## config.mk

```make
export PLATFORM = ihp-sg13g2
export DESIGN_NAME = l1i_refill_bridge_flat
export DESIGN_NICKNAME = d
export VERILOG_FILES = /design/src/rtl/l1i_refill_bridge_if.sv /design/src/rtl/l1i_refill_bridge.sv /design/src/flat_wrapper.sv
export SDC_FILE = /design/constraint.sdc
export NUM_CORES = 1
export LEC_CHECK = 0
export BUFFER_PORTS_ARGS = -buffer_cell sg13g2_buf_4
export CORE_ASPECT_RATIO = 1.1
export CORE_UTILIZATION = 45
export CTS_CLUSTER_SIZE = 4
export DETAILED_ROUTE_END_ITERATION = 16
export PLACE_DENSITY = 0.91
export SLEW_MARGIN = 30
export SYNTH_ARGS = -nofsm -noshare
export SYNTH_HDL_FRONTEND = slang
export SYNTH_SLANG_ARGS = --single-unit
```

## constraint.sdc

```tcl
create_clock -name clk -period 0.95 [get_ports clk]
set_input_delay 0.1425 -clock clk [delete_from_list [all_inputs] [get_ports clk]]
set_output_delay 0.1425 -clock clk [all_outputs]
set_load 0.02 [all_outputs]
```

## src/rtl/l1i_refill_bridge_if.sv

```systemverilog
// Port bundles for l1i_refill_bridge: the cache-side line-fill port and the
// AXI read address/data channels toward the M0 port.
interface l1i_fill_if;
  logic        fill_req;
  logic [31:0] fill_addr;
  logic [31:0] fill_data;
  logic        fill_valid;
  logic        fill_wait;
  logic        fill_done;
  logic        fill_err;

  modport master (
    output fill_req, fill_addr,
    input  fill_data, fill_valid, fill_wait, fill_done, fill_err
  );
  modport slave (
    input  fill_req, fill_addr,
    output fill_data, fill_valid, fill_wait, fill_done, fill_err
  );
endinterface

interface l1i_axi_rd_if;
  logic [3:0]  ARID_M;
  logic [31:0] ARADDR_M;
  logic [3:0]  ARLEN_M;
  logic [2:0]  ARSIZE_M;
  logic [1:0]  ARBURST_M;
  logic        ARVALID_M;
  logic        ARREADY_M;
  logic [3:0]  RID_M;
  logic [31:0] RDATA_M;
  logic [1:0]  RRESP_M;
  logic        RLAST_M;
  logic        RVALID_M;
  logic        RREADY_M;

  modport master (
    output ARID_M, ARADDR_M, ARLEN_M, ARSIZE_M, ARBURST_M, ARVALID_M, RREADY_M,
    input  ARREADY_M, RID_M, RDATA_M, RRESP_M, RLAST_M, RVALID_M
  );
  modport slave (
    input  ARID_M, ARADDR_M, ARLEN_M, ARSIZE_M, ARBURST_M, ARVALID_M, RREADY_M,
    output ARREADY_M, RID_M, RDATA_M, RRESP_M, RLAST_M, RVALID_M
  );
endinterface

```

## src/rtl/l1i_refill_bridge.sv

```systemverilog
// L1I line-fill responder: one 4-beat INCR AXI read per miss, each beat returned
// as a one-cycle fill_valid pulse. Define L1I_REFILL_PERF_EN to build the perf counters.
module l1i_refill_bridge (
  input  logic         clk,
  input  logic         rst,
  l1i_fill_if.slave    fill,
  l1i_axi_rd_if.master axi,
  output logic [31:0]  refill_cnt,
  output logic [31:0]  stall_cnt
);

  localparam logic [3:0] ARID_VAL = 4'd0;
  localparam int         BEATS    = 4;

  typedef enum logic [1:0] {IDLE, ADDR, DATA} state_e;

  state_e      state_q;
  logic        armed_q;
  logic        err_q;
  logic        arvalid_q;
  logic        rready_q;
  logic [1:0]  beat_q;
  logic [31:0] araddr_q;
  logic [31:0] fill_data_q;
  logic        fill_valid_q;
  logic        fill_done_q;
  logic        fill_err_q;

  logic accept_d;
  logic ar_hs_d;
  logic r_hs_d;
  logic last_beat_d;
  logic beat_err_d;

  always_comb begin
    accept_d    = (state_q == IDLE) && fill.fill_req && armed_q;
    ar_hs_d     = arvalid_q && axi.ARREADY_M;
    r_hs_d      = rready_q && axi.RVALID_M;
    last_beat_d = (beat_q == 2'(BEATS - 1));
    // RLAST only feeds error detection; the burst always ends on the beat count.
    beat_err_d  = (axi.RRESP_M != 2'b00) || (axi.RLAST_M != last_beat_d);
  end

  always_ff @(posedge clk) begin
    if (rst) begin
      state_q      <= IDLE;
      armed_q      <= 1'b1;
      err_q        <= 1'b0;
      arvalid_q    <= 1'b0;
      rready_q     <= 1'b0;
      beat_q       <= 2'd0;
      araddr_q     <= 32'd0;
      fill_data_q  <= 32'd0;
      fill_valid_q <= 1'b0;
      fill_done_q  <= 1'b0;
      fill_err_q   <= 1'b0;
    end else begin
      fill_valid_q <= 1'b0;
      fill_done_q  <= 1'b0;
      fill_err_q   <= 1'b0;
      // A held request must drop for a cycle before it can start another burst.
      if (!fill.fill_req) armed_q <= 1'b1;
      case (state_q)
        IDLE: begin
          if (accept_d) begin
            state_q   <= ADDR;
            araddr_q  <= {fill.fill_addr[31:4], 4'b0000};
            arvalid_q <= 1'b1;
            armed_q   <= 1'b0;
            err_q     <= 1'b0;
          end
        end
        ADDR: begin
          if (ar_hs_d) begin
            state_q   <= DATA;
            arvalid_q <= 1'b0;
            rready_q  <= 1'b1;
            beat_q    <= 2'd0;
          end
        end
        DATA: begin
          if (r_hs_d) begin
            fill_data_q  <= axi.RDATA_M;
            fill_valid_q <= 1'b1;
            beat_q       <= beat_q + 2'd1;
            err_q        <= err_q | beat_err_d;
            if (last_beat_d) begin
              state_q     <= IDLE;
              rready_q    <= 1'b0;
              fill_done_q <= 1'b1;
              fill_err_q  <= err_q | beat_err_d;
            end
          end
        end
        default: state_q <= IDLE;
      endcase
    end
  end

  assign fill.fill_data  = fill_data_q;
  assign fill.fill_valid = fill_valid_q;
  assign fill.fill_done  = fill_done_q;
  assign fill.fill_err   = fill_err_q;
  assign fill.fill_wait  = (state_q != IDLE);

  assign axi.ARID_M    = ARID_VAL;
  assign axi.ARADDR_M  = araddr_q;
  assign axi.ARLEN_M   = 4'(BEATS - 1);
  assign axi.ARSIZE_M  = 3'b010;
  assign axi.ARBURST_M = 2'b01;
  assign axi.ARVALID_M = arvalid_q;
  assign axi.RREADY_M  = rready_q;

  // Read ID and the line-offset address bits carry no information for this block.
  logic unused_inputs;
  assign unused_inputs = ^{axi.RID_M, fill.fill_addr[3:0]};

`ifdef L1I_REFILL_PERF_EN
  logic [31:0] refill_cnt_q;
  logic [31:0] stall_cnt_q;

  always_ff @(posedge clk) begin
    if (rst) begin
      refill_cnt_q <= 32'd0;
      stall_cnt_q  <= 32'd0;
    end else begin
      if (fill_done_q)       refill_cnt_q <= refill_cnt_q + 32'd1;
      if (state_q != IDLE)   stall_cnt_q  <= stall_cnt_q + 32'd1;
    end
  end

  assign refill_cnt = refill_cnt_q;
  assign stall_cnt  = stall_cnt_q;
`else
  assign refill_cnt = 32'd0;
  assign stall_cnt  = 32'd0;
`endif

endmodule

```

## src/flat_wrapper.sv

```systemverilog
// flat-port wrapper written by rule: the top's interface ports become plain ports
module l1i_refill_bridge_flat 
  (clk, rst, refill_cnt, stall_cnt, fill_fill_req, fill_fill_addr, fill_fill_data, fill_fill_valid, fill_fill_wait, fill_fill_done, fill_fill_err, axi_ARID_M, axi_ARADDR_M, axi_ARLEN_M, axi_ARSIZE_M, axi_ARBURST_M, axi_ARVALID_M, axi_RREADY_M, axi_ARREADY_M, axi_RID_M, axi_RDATA_M, axi_RRESP_M, axi_RLAST_M, axi_RVALID_M);
  l1i_fill_if fill_i ();
  l1i_axi_rd_if axi_i ();
  input  logic clk;
  input  logic rst;
  output logic [31:0] refill_cnt;
  output logic [31:0] stall_cnt;
  input wire logic [$bits(fill_i.fill_req)-1:0] fill_fill_req;
  input wire logic [$bits(fill_i.fill_addr)-1:0] fill_fill_addr;
  output wire logic [$bits(fill_i.fill_data)-1:0] fill_fill_data;
  output wire logic [$bits(fill_i.fill_valid)-1:0] fill_fill_valid;
  output wire logic [$bits(fill_i.fill_wait)-1:0] fill_fill_wait;
  output wire logic [$bits(fill_i.fill_done)-1:0] fill_fill_done;
  output wire logic [$bits(fill_i.fill_err)-1:0] fill_fill_err;
  output wire logic [$bits(axi_i.ARID_M)-1:0] axi_ARID_M;
  output wire logic [$bits(axi_i.ARADDR_M)-1:0] axi_ARADDR_M;
  output wire logic [$bits(axi_i.ARLEN_M)-1:0] axi_ARLEN_M;
  output wire logic [$bits(axi_i.ARSIZE_M)-1:0] axi_ARSIZE_M;
  output wire logic [$bits(axi_i.ARBURST_M)-1:0] axi_ARBURST_M;
  output wire logic [$bits(axi_i.ARVALID_M)-1:0] axi_ARVALID_M;
  output wire logic [$bits(axi_i.RREADY_M)-1:0] axi_RREADY_M;
  input wire logic [$bits(axi_i.ARREADY_M)-1:0] axi_ARREADY_M;
  input wire logic [$bits(axi_i.RID_M)-1:0] axi_RID_M;
  input wire logic [$bits(axi_i.RDATA_M)-1:0] axi_RDATA_M;
  input wire logic [$bits(axi_i.RRESP_M)-1:0] axi_RRESP_M;
  input wire logic [$bits(axi_i.RLAST_M)-1:0] axi_RLAST_M;
  input wire logic [$bits(axi_i.RVALID_M)-1:0] axi_RVALID_M;
  assign fill_i.fill_req = fill_fill_req;
  assign fill_i.fill_addr = fill_fill_addr;
  assign fill_fill_data = fill_i.fill_data;
  assign fill_fill_valid = fill_i.fill_valid;
  assign fill_fill_wait = fill_i.fill_wait;
  assign fill_fill_done = fill_i.fill_done;
  assign fill_fill_err = fill_i.fill_err;
  assign axi_ARID_M = axi_i.ARID_M;
  assign axi_ARADDR_M = axi_i.ARADDR_M;
  assign axi_ARLEN_M = axi_i.ARLEN_M;
  assign axi_ARSIZE_M = axi_i.ARSIZE_M;
  assign axi_ARBURST_M = axi_i.ARBURST_M;
  assign axi_ARVALID_M = axi_i.ARVALID_M;
  assign axi_RREADY_M = axi_i.RREADY_M;
  assign axi_i.ARREADY_M = axi_ARREADY_M;
  assign axi_i.RID_M = axi_RID_M;
  assign axi_i.RDATA_M = axi_RDATA_M;
  assign axi_i.RRESP_M = axi_RRESP_M;
  assign axi_i.RLAST_M = axi_RLAST_M;
  assign axi_i.RVALID_M = axi_RVALID_M;
  l1i_refill_bridge u_core (.clk(clk), .rst(rst), .fill(fill_i), .axi(axi_i), .refill_cnt(refill_cnt), .stall_cnt(stall_cnt));
endmodule
```

==> impl_metrics.toml, run 1 <==
[sta]
fanout_violations = 1
setup_viol = 39
fin_skew_ps = 5.152
fmax_mhz = 980.5
hold_slack_ps = 100.0
rsz0062_at_grt = "yes"
min_period_ps = 1020
slew_violations = 0
worst_slew_pin_slew_ps = 287.7
hold_violations = 0
final.setup.tns_ps = -1190
fin_ws_ps = -69.84
max-slew-margin-rel_pct = 88.53
finalCritPeriodShare_pct = 107.4

[clocking]
clk_latency_ps = 330
cts_tree = "done"
clk_path_buf_depth = 2
cts_sinks = 71
cts.clk_slew.worst_paths_ps = 30
cts_root_buffer = "buf_4"
cts_buffers = 17
cts_max_level = 4

[layout]
fin_nets = 776
area_growth_pct = 74.17
drive_gt1_share_pct = 32.67
antennaDiodeCount = 0
design_area_um2 = 10600
stdcell_count = 707
final_util_pct = 81.91

[synthesis]
yosys-top-cells-count = "94 x nand2_1, 91 x buf_1, 71 x dfrbpq_1, 35 x o21ai_1"
netlist.area_leader.share_pct = 57.17
netlist_area_um2 = 6084
synth_ff_type = "dfrbpq_1"
syn_inst = 391
ys_seq_area_share_pct = 57.17
synth-warning-count = 1
synth_area_leaders = "dfrbpq_1 57%, nand2_1 11%, buf_1 11%"
synth.most_common_cell = "nand2_1"
yosys.cell_types.count = 27
avgSynthCellArea_um2 = 15.56
ys_ff_latch = 71
yosysTopAreaCell = "dfrbpq_1"

[floorplanning]
die_area_um2 = 22890
ios = 223
core-area_um2 = 12940
taps = 0
die_w_um = 145.9
start_util_pct = 47.03
rows = 31
die_h_um = 156.9

[route]
vias_per_cell = 4.685
drc_errors = 0
first_pass_iters = 4
antenna_left = 0
routed_wl_um = 19040
num_vias = 3312
drtIter0Drc = 259
post_drt_wl_per_cell_um = 26.93

[status]
status = "complete, but fails checks"
violations = "max-fanout violations, negative setup slack"

[critical_path]
cp_max_fo = 8
startpoint_type = "flop"
crit_path_top_delay_cell = "or2_2"
crit_family = "simple AND/OR/NAND/NOR gates"
path_cells = "nor2b_2 -> nand2_2 -> or2_2 -> buf_4 -> o21ai_1"
path_buf_inv = 1
cp.required_ps = 1140
cp_slowest_stage_delay_ps = 220
critPathKind = "flop to flop"
crit_path_end_kind = "flop"
cp.arrival_ps = 1210

[power]
power_frac_seq_pct = 56.6
pwr-share-comb_pct = 14.7
switchingPower_mw = 1.422
p_leak_nw = 265.3
power_density_nw_per_um2 = 700.3
internal_power_mw = 5.998
pwr-share-clk_pct = 28.7
sw_frac_of_total_pct = 19.17
ir_worst_vdd_mv = 11.57
p_total_mw = 7.420

[grt]
grt_pass1_wl_um = 25630
use_metal3_pct = 13.63
busiest_layer = "Metal2"
grt-ovfl-total = 0
antenna_found_initial = 0
grt_max_degree = 17
use_metal2_pct = 30.03
metal4_usage_pct = 0.1243
track_usage_pct = 10.36
grt_pass1_vias = 3266

[run]
drv_cap = 0

[place]
dpl.cell_count = 604
hpwl_um = 12500
io_buffers = 133
gp_congestion = 0.5985
pre_cts_ws_ps = -81.52
detailed_place.area_um2 = 8515

[worst_hold_path]
hold_path_class = "primary input to flop"
[state kept, by name (all words and copies together) (netlist names)]
| signal | cells |
|---|---|
| u_core.state_q | 2 |
| u_core.beat_q | 2 |
| u_core.fill.fill_data | 32 |
| u_core.axi.ARVALID_M | 1 |
| u_core.fill.fill_done | 1 |
| u_core.fill.fill_err | 1 |
| u_core.axi.RREADY_M | 1 |
| u_core.err_q | 1 |
| u_core.axi.ARADDR_M | 28 |
| u_core.fill.fill_valid | 1 |
| u_core.armed_q | 1 |
[placed cells by master, fill, tap and decap left out, drive strengths merged]
| master | n |
|---|---|
| nand2 | 95 |
| buf | 194 |
| dlygate4sd3 | 62 |
| nor2 | 3 |
| inv | 43 |
| or2 | 3 |
| and3 | 1 |
| o21ai | 35 |
| tiehi | 75 |
| dfrbpq | 71 |
| nand3 | 5 |
| and2 | 1 |
| nor4 | 1 |
| tielo | 77 |
| nor2b | 2 |
| nand2b | 1 |
| nor3 | 1 |
| a21oi | 35 |
| nand3b | 1 |
| xnor2 | 1 |
[final timing paths]
check                                                               to  cells past startpoint  slack [ps]                                    from
worst max-delay path            u_core.fill.fill_data[31]$_SDFFE_PP0P_                      5         -70          u_core.state_q[1]$_SDFFE_PP0P_
worst min-delay path                    u_core.state_q[0]$_SDFFE_PP0P_                      4         100                           axi_ARREADY_M
worst max register to register  u_core.fill.fill_data[31]$_SDFFE_PP0P_                      5         -70          u_core.state_q[1]$_SDFFE_PP0P_
worst min register to register  u_core.fill.fill_data[14]$_SDFFE_PP0P_                      2         290  u_core.fill.fill_data[14]$_SDFFE_PP0P_
[cell type report]
type                    count  area, um^2
clock buffers              17       391.9
clock inverters             9       48.99
fillers                   434        2341
inverters                  34       186.9
multi-input cells         185        1753
flip-flops and latches     71        3482
tie cells                 152        1103
repair buffers            239        3631
[repair_timing]
item                                    4_1_cts  5_1_grt
pin swaps                                     5       17
setup buffers                                 7        9
gates resized for setup                      18       68
gates cloned                                  0        0
hold endpoints to repair                     61        0
endpoints found under the setup margin       45       61
hold buffers                                 62        0
[power by group through the flow]
stage / sequential, mW / clock, mW / combinational (mW)
after detailed placement: 4.23 / 0 / 0.696
final: 4.20 / 2.13 / 1.09
after floorplan: 4.27 / 0 / 0.377
after CTS: 4.19 / 2.16 / 0.885
after global routing: 4.20 / 2.31 / 1.15
after global placement: 4.22 / 0 / 0.677
[cell families (layout without fill, tap and decap cells)]
logic type / after synthesis / in the layout / share of synthesized area, %
AOI/OAI and AO/OA: 70 / 70 / 10.53
other: 2 / 152 / 0.2386
and+or+nand+nor: 114 / 114 / 14.38
buffers and inverters: 133 / 299 / 17.45
DFF: 71 / 71 / 57.17
xor gates and xnor gates: 1 / 1 / 0.2386
[worst reg2reg max path, stage by stage (launching register included)]
cell      delay, ps
dfrbpq_2        200
nor2b_2         150
nand2_2          80
or2_2           220
buf_4           130
o21ai_1         100
[layer usage]
| metal | vias to the layer above | wire (um) | part of all wire (%) |
|---|---|---|---|
| Metal2 | 1513 | 11120 | 58 |
| Metal1 | 1680 | - | - |
| Metal5 | - | 0 | 0 |
| Metal3 | 119 | 7118 | 37 |
| Metal4 | 0 | 802 | 4.2 |
No activity file was read; power rests on OpenSTA's default activity.
==> run 2: changes to the inputs <==
CORE_UTILIZATION = 46   (was 45)
CTS_BUF_LIST = sg13g2_buf_8   (was not set)
PLACE_DENSITY = not set   (was 0.91)
PLACE_DENSITY_LB_ADDON = 0.2   (was not set)
==> run 2 against run 1 <==
The run ends with max-fanout violations unresolved. Utilization is 9.7 points lower. Cell area is 13% lower. Clock skew is 2.1 ps lower. Clock-buffer cell count stayed put. First-iteration DRC count is 72% lower. Via count is 19% lower. Register-to-register slack better by 90 ps. Critical path depth is 1 higher. Sequential cell count stayed put. Die area is 1.7% lower. Critical path type unchanged. Critical endpoint is now u_core.fill.fill_data[4]$_SDFFE_PP0P_.
==> impl_metrics.toml, run 2 (synthesis results as in run 1) <==
[status]
status = "complete, but fails checks"
violations = "max-fanout violations"

[critical_path]
critPathKind = "flop to flop"
cp.required_ps = 1040
r2r-end = "u_core.fill.fill_data[4]$_SDFFE_PP0P_"
path_buf_inv = 2
ff2ff_setup_slack_ps = 20
cp.arrival_ps = 1020
startpoint_type = "flop"
path_cells = "nor2b_2 -> nand2_2 -> or2_1 -> buf_8 -> buf_2 -> o21ai_1"
r2r-start = "u_core.state_q[1]$_SDFFE_PP0P_"
crit_family = "simple AND/OR/NAND/NOR gates"
cp_max_fo = 6
crit_path_end_kind = "flop"
crit_start = "u_core.state_q[1]$_SDFFE_PP0P_"
cp_slowest_stage_delay_ps = 190
crit_path_top_delay_cell = "dfrbpq_2"
rr_worst_depth = 6

[route]
vias_per_cell = 4.161
drtIter0Drc = 73
wl_metal2_um = 8198
metal4_length_um = 43
post_drt_wl_per_cell_um = 21.64
routed_wl_um = 13940
wl_metal3_um = 5695
antenna_left = 0
num_vias = 2680
drc_errors = 0
first_pass_iters = 4

[layout]
largest_register_ffs = 32
area_growth_pct = 51.57
final_common_cell = "buf_4"
fin_nets = 713
mostFrequentLayoutCells = "135 x buf_4, 93 x nand2_1, 77 x tielo"
drive_gt1_share_pct = 28.42
antennaDiodeCount = 0

[sta]
max-slew-margin-rel_pct = 92.02
hold_violations = 0
setup_viol = 0
finalCritPeriodShare_pct = 98.08
fin_skew_ps = 3.099
hold_slack_ps = 81.35
min_period_ps = 931.8
fmax_mhz = 1073
final.setup.tns_ps = 0
fanout_violations = 1
rsz0062_at_grt = "yes"
slew_violations = 0
worst_slew_pin_slew_ps = 200.0

[grt]
track_usage_pct = 8.295
grt_max_degree = 17
grt_pass1_wl_um = 20550
antenna_found_initial = 0
grt_pass1_vias = 2876
grt-ovfl-total = 0

[clocking]
clk_latency_ps = 220
cts_buffers = 17
cts_tree = "done"
clk_path_buf_depth = 2
cts_sinks = 71
cts_root_buffer = "buf_8"
cts.clk_slew.worst_paths_ps = 30
cts_max_level = 4

[floorplanning]
start_util_pct = 47.65
rows = 31
die_w_um = 144.7
die_h_um = 155.6
die_area_um2 = 22510
core-area_um2 = 12770
ios = 223
taps = 0

[power]
p_leak_nw = 291.3
power_density_nw_per_um2 = 767.1
ir_worst_vdd_mv = 15.82
p_total_mw = 7.073

[worst_hold_path]
hp-start = "fill_fill_req"
hold_path_class = "primary input to flop"
holdPathEnd = "u_core.armed_q$_SDFF_PP1_"
whs_path_depth = 2

[place]
gp_congestion = 0.5772
hpwl_um = 11930
io_buffers = 133

[run]
drv_cap = 0
-- run 2: cell count changes in the layout (fill, tap and decap cells not counted), moves of 2 or more --
cell,previous run,this run
dlygate4sd3_1,62,0
nand2_1,63,93
nand2_2,32,2
a21oi_1,16,34
a21oi_2,19,1
buf_2,3,11
buf_1,23,20
buf_16,4,1
buf_8,28,26
-- run 2: repair_timing --
| action | CTS | global route |
|---|---|---|
| hold buffers | 0 | 0 |
| pin swaps | 1 | 5 |
| setup endpoints to repair | 30 | 58 |
| setup buffers | 1 | 9 |
| gates resized for setup | 5 | 23 |
-- run 2: final cells by class --
class                   count  area, um^2
clock buffers              17       401.0
flip-flops and latches     71        3482
fillers                   600        3547
tie cells                 152        1103
clock inverters             9       48.99
multi-input cells         185        1539
repair buffers            176        2462
inverters                  34       185.1
-- run 2: worst max path at each step --
stage,to,cells after the start,slack [ps]
after floorplan,u_core.fill.fill_data[0]$_SDFFE_PP0P_,6,20
after global placement,u_core.fill.fill_data[14]$_SDFFE_PP0P_,7,-5
after detailed placement,u_core.fill.fill_data[13]$_SDFFE_PP0P_,7,-50
after CTS,u_core.axi.ARADDR_M[21]$_SDFFE_PP0P_,6,-10
after global routing,u_core.fill.fill_data[15]$_SDFFE_PP0P_,6,-40
final,u_core.fill.fill_data[4]$_SDFFE_PP0P_,6,20
-- run 2: report_power, final --
part           total, mW  internal (mW)  switching [mW]
clock network       2.14           1.33           0.809
logic              0.744          0.328           0.416
registers           4.19           4.16          0.0316
-- run 2: metrics by stage --
stage / utilization [%] / worst slack (ps) / cells / cell area (um^2)
after floorplan: - / 17.69 / 541 / 7172
after global placement: 66.93 / -5.050 / 608 / 8546
after detailed placement: 66.93 / -53.24 / 608 / 8546
after CTS: 70.61 / -13.39 / 635 / 9016
after global routing: 72.22 / -44.44 / 644 / 9221
final: 72.22 / 18.24 / 644 / 9221
-- run 2: per-layer routing --
layer | GRT usage [%] | vias up | part of all wire (%)
Metal3 | 12.28 | 12 | 41
Metal2 | 22.28 | 1122 | 59
Metal4 | 0 | 0 | 0.31
Metal5 | 0 | - | 0
Metal1 | - | 1546 | -
==> run 3: changes to the inputs <==
ABC_AREA = 1   (was not set)
CELL_PAD_IN_SITES_DETAIL_PLACEMENT = 1   (was not set)
CELL_PAD_IN_SITES_GLOBAL_PLACEMENT = 1   (was not set)
CORE_UTILIZATION = 33   (was 46)
==> run 3 against run 2 <==
The run still ends with max-fanout violations unresolved. Sequential share of layout area shrank 0.23 points. Clock skew is essentially flat. Register-to-register slack gained 30 ps. Area after synthesis shrank 1.1%. First-iteration DRC count shrank 12%. Worst hold slack lost 8.2 ps. Combinational power grew 12%. Largest cell class unchanged.
==> impl_metrics.toml, run 3 <==
[floorplanning]
die_h_um = 176.6
die_w_um = 163.8
ios = 223
taps = 0
die_area_um2 = 28930
core-area_um2 = 17920
start_util_pct = 33.58
rows = 37

[layout]
largest_register_ffs = 32
fill_cells = 1248
multi_input_area_um2 = 1392
drive_gt1_share_pct = 29.48
stdcell_count = 648
fin_nets = 717
antennaDiodeCount = 0
mostFrequentLayoutCells = "135 x buf_4, 77 x tielo, 76 x inv_1"
seq_area_um2 = 3482
design_area_um2 = 9277
final_common_cell = "buf_4"
area_growth_pct = 54.15

[clocking]
cts_root_buffer = "buf_8"
cts_tree = "done"
cts.clk_slew.worst_paths_ps = 30
cts_buffers = 17
clk_latency_ps = 230
cts_max_level = 4
cts_sinks = 71
hold_buffers = 0
clk_path_buf_depth = 2

[critical_path]
cp_slowest_stage_delay_ps = 190
startpoint_type = "flop"
crit_path_end_kind = "flop"
crit_top_cell = "buf_8"
cp_max_fo = 8
cp.required_ps = 1050
path_cells = "nor2_2 -> nand3_1 -> buf_8 -> buf_8 -> buf_8 -> a21oi_1"
cp.arrival_ps = 1000
crit_path_top_delay_cell = "dfrbpq_2"
critPathKind = "flop to flop"

[status]
violations = "max-fanout violations"
status = "complete, but fails checks"

[synthesis]
yosys-top-cells-count = "87 x buf_1, 71 x dfrbpq_1, 67 x inv_1, 63 x o21ai_1, 41 x nand2_1"
netlist_area_um2 = 6018
syn_inst = 397
netlist.area_leader.share_pct = 57.79
synth_area_leaders = "dfrbpq_1 58%, buf_1 10%, o21ai_1 9.5%"
ys_seq_area_share_pct = 57.79
avgSynthCellArea_um2 = 15.16
yosysTopAreaCell = "dfrbpq_1"
ys_ff_latch = 71
yosys.cell_types.count = 17
synth-warning-count = 1
synth.most_common_cell = "buf_1"
synth_ff_type = "dfrbpq_1"

[route]
drc_errors = 0
antenna_left = 0
vias_per_cell = 4.174
post_drt_wl_per_cell_um = 23.15
first_pass_iters = 4
num_vias = 2705
drtIter0Drc = 64
routed_wl_um = 15000

[sta]
rsz0062_at_grt = "yes"
final.setup.tns_ps = 0
slew_violations = 0
fin_skew_ps = 3.397
finalCritPeriodShare_pct = 94.94
max-slew-margin-rel_pct = 93.78
min_period_ps = 901.9
worst_slew_pin_slew_ps = 155.8
fmax_mhz = 1109
hold_violations = 0
fanout_violations = 1
setup_viol = 0
hold_slack_ps = 73.10

[grt]
grt-ovfl-total = 0
antenna_found_initial = 0
grt_pass1_wl_um = 21810
track_usage_pct = 6.962
grt_pass1_vias = 3000
grt_max_degree = 17

[run]
drv_cap = 0

[power]
p_leak_nw = 547.0
ir_worst_vdd_mv = 24.51
power_density_nw_per_um2 = 780.8

[place]
hpwl_um = 12620
detailed_place.area_um2 = 8640
gp_congestion = 0.5650
dpl.cell_count = 617
io_buffers = 133

[worst_hold_path]
hold_path_class = "primary input to flop"
-- run 3: cell types whose count changed after synthesis, sizes merged, moves of 2 or more --
cell,before,now
nor2b,2,0
nand2,95,51
or2,3,0
a21oi,35,33
buf,99,97
inv,34,68
o21ai,35,63
nor2,3,6
-- run 3: logic make-up (layout without fill, tap and decap cells) --
| group | after synthesis | count (layout) | synth area share, % |
|---|---|---|---|
| other | 2 | 152 | 0.2412 |
| DFF | 71 | 71 | 57.79 |
| AOI/OAI and AO/OA | 96 | 96 | 14.47 |
| buffers and inverters | 165 | 266 | 18.99 |
| and+or+nand+nor | 63 | 63 | 8.502 |
-- run 3: routing by layer --
metal / vias up / wire (um) / global-route usage, %
Metal5: - / 0 / 0
Metal4: 0 / 39 / 0
Metal1: 1552 / - / -
Metal3: 8 / 6465 / 11.04
Metal2: 1145 / 8496 / 17.44
-- run 3: area by class of cell --
cell class	instances	share of cell area, %
sequential	71	37.53
timing repair buffer	172	26.72
clock inverter	9	0.5281
tie	152	11.89
multi-input combinational	159	15.00
inverter	68	4.009
clock buffer	17	4.322
-- run 3: repair_timing --
item                                    in CTS  in global routing
setup buffers                                0                  5
pin swaps                                    0                  6
gates resized for setup                      2                 22
endpoints found under the setup margin       2                 51
-- run 3: path summary, 6_finish.rpt --
check                                  startpoint  slack, ps                              endpoint  depth (start not counted)
max                u_core.state_q[1]$_SDFFE_PP0P_         50   u_core.axi.ARADDR_M[7]$_SDFFE_PP0P_                          6
min                                           rst         70     u_core.axi.ARVALID_M$_SDFFE_PP0P_                          2
min reg2reg  u_core.axi.ARADDR_M[18]$_SDFFE_PP0P_        290  u_core.axi.ARADDR_M[18]$_SDFFE_PP0P_                          2
max reg2reg        u_core.state_q[1]$_SDFFE_PP0P_         50   u_core.axi.ARADDR_M[7]$_SDFFE_PP0P_                          6
-- run 3: metrics by stage --
step | power (mW) | worst slack (ps) | utilization [%]
2_1_floorplan | 4.710 | 27.95 | -
3_3_place_gp | 5.024 | 14.30 | 48.20
3_5_place_dp | 5.042 | -5.434 | 48.20
4_1_cts | 7.244 | 3.851 | 50.73
5_1_grt | 7.525 | -25.74 | 51.76
6_report | 7.244 | 48.07 | 51.76
-- run 3: critical path: cells and delay by family (launching register included) --
kind,cells,cell delay [ps]
DFF,1,190
buffers and inverters,3,300
AOI/OAI and AO/OA,1,80
and+or+nand+nor,2,210
-- run 3: report_power, final --
group	switching, mW	total [mW]	internal [mW]
combinational	0.459	0.832	0.372
sequential	0.0445	4.25	4.20
clock	0.836	2.16	1.33
total	1.34	7.24	5.90
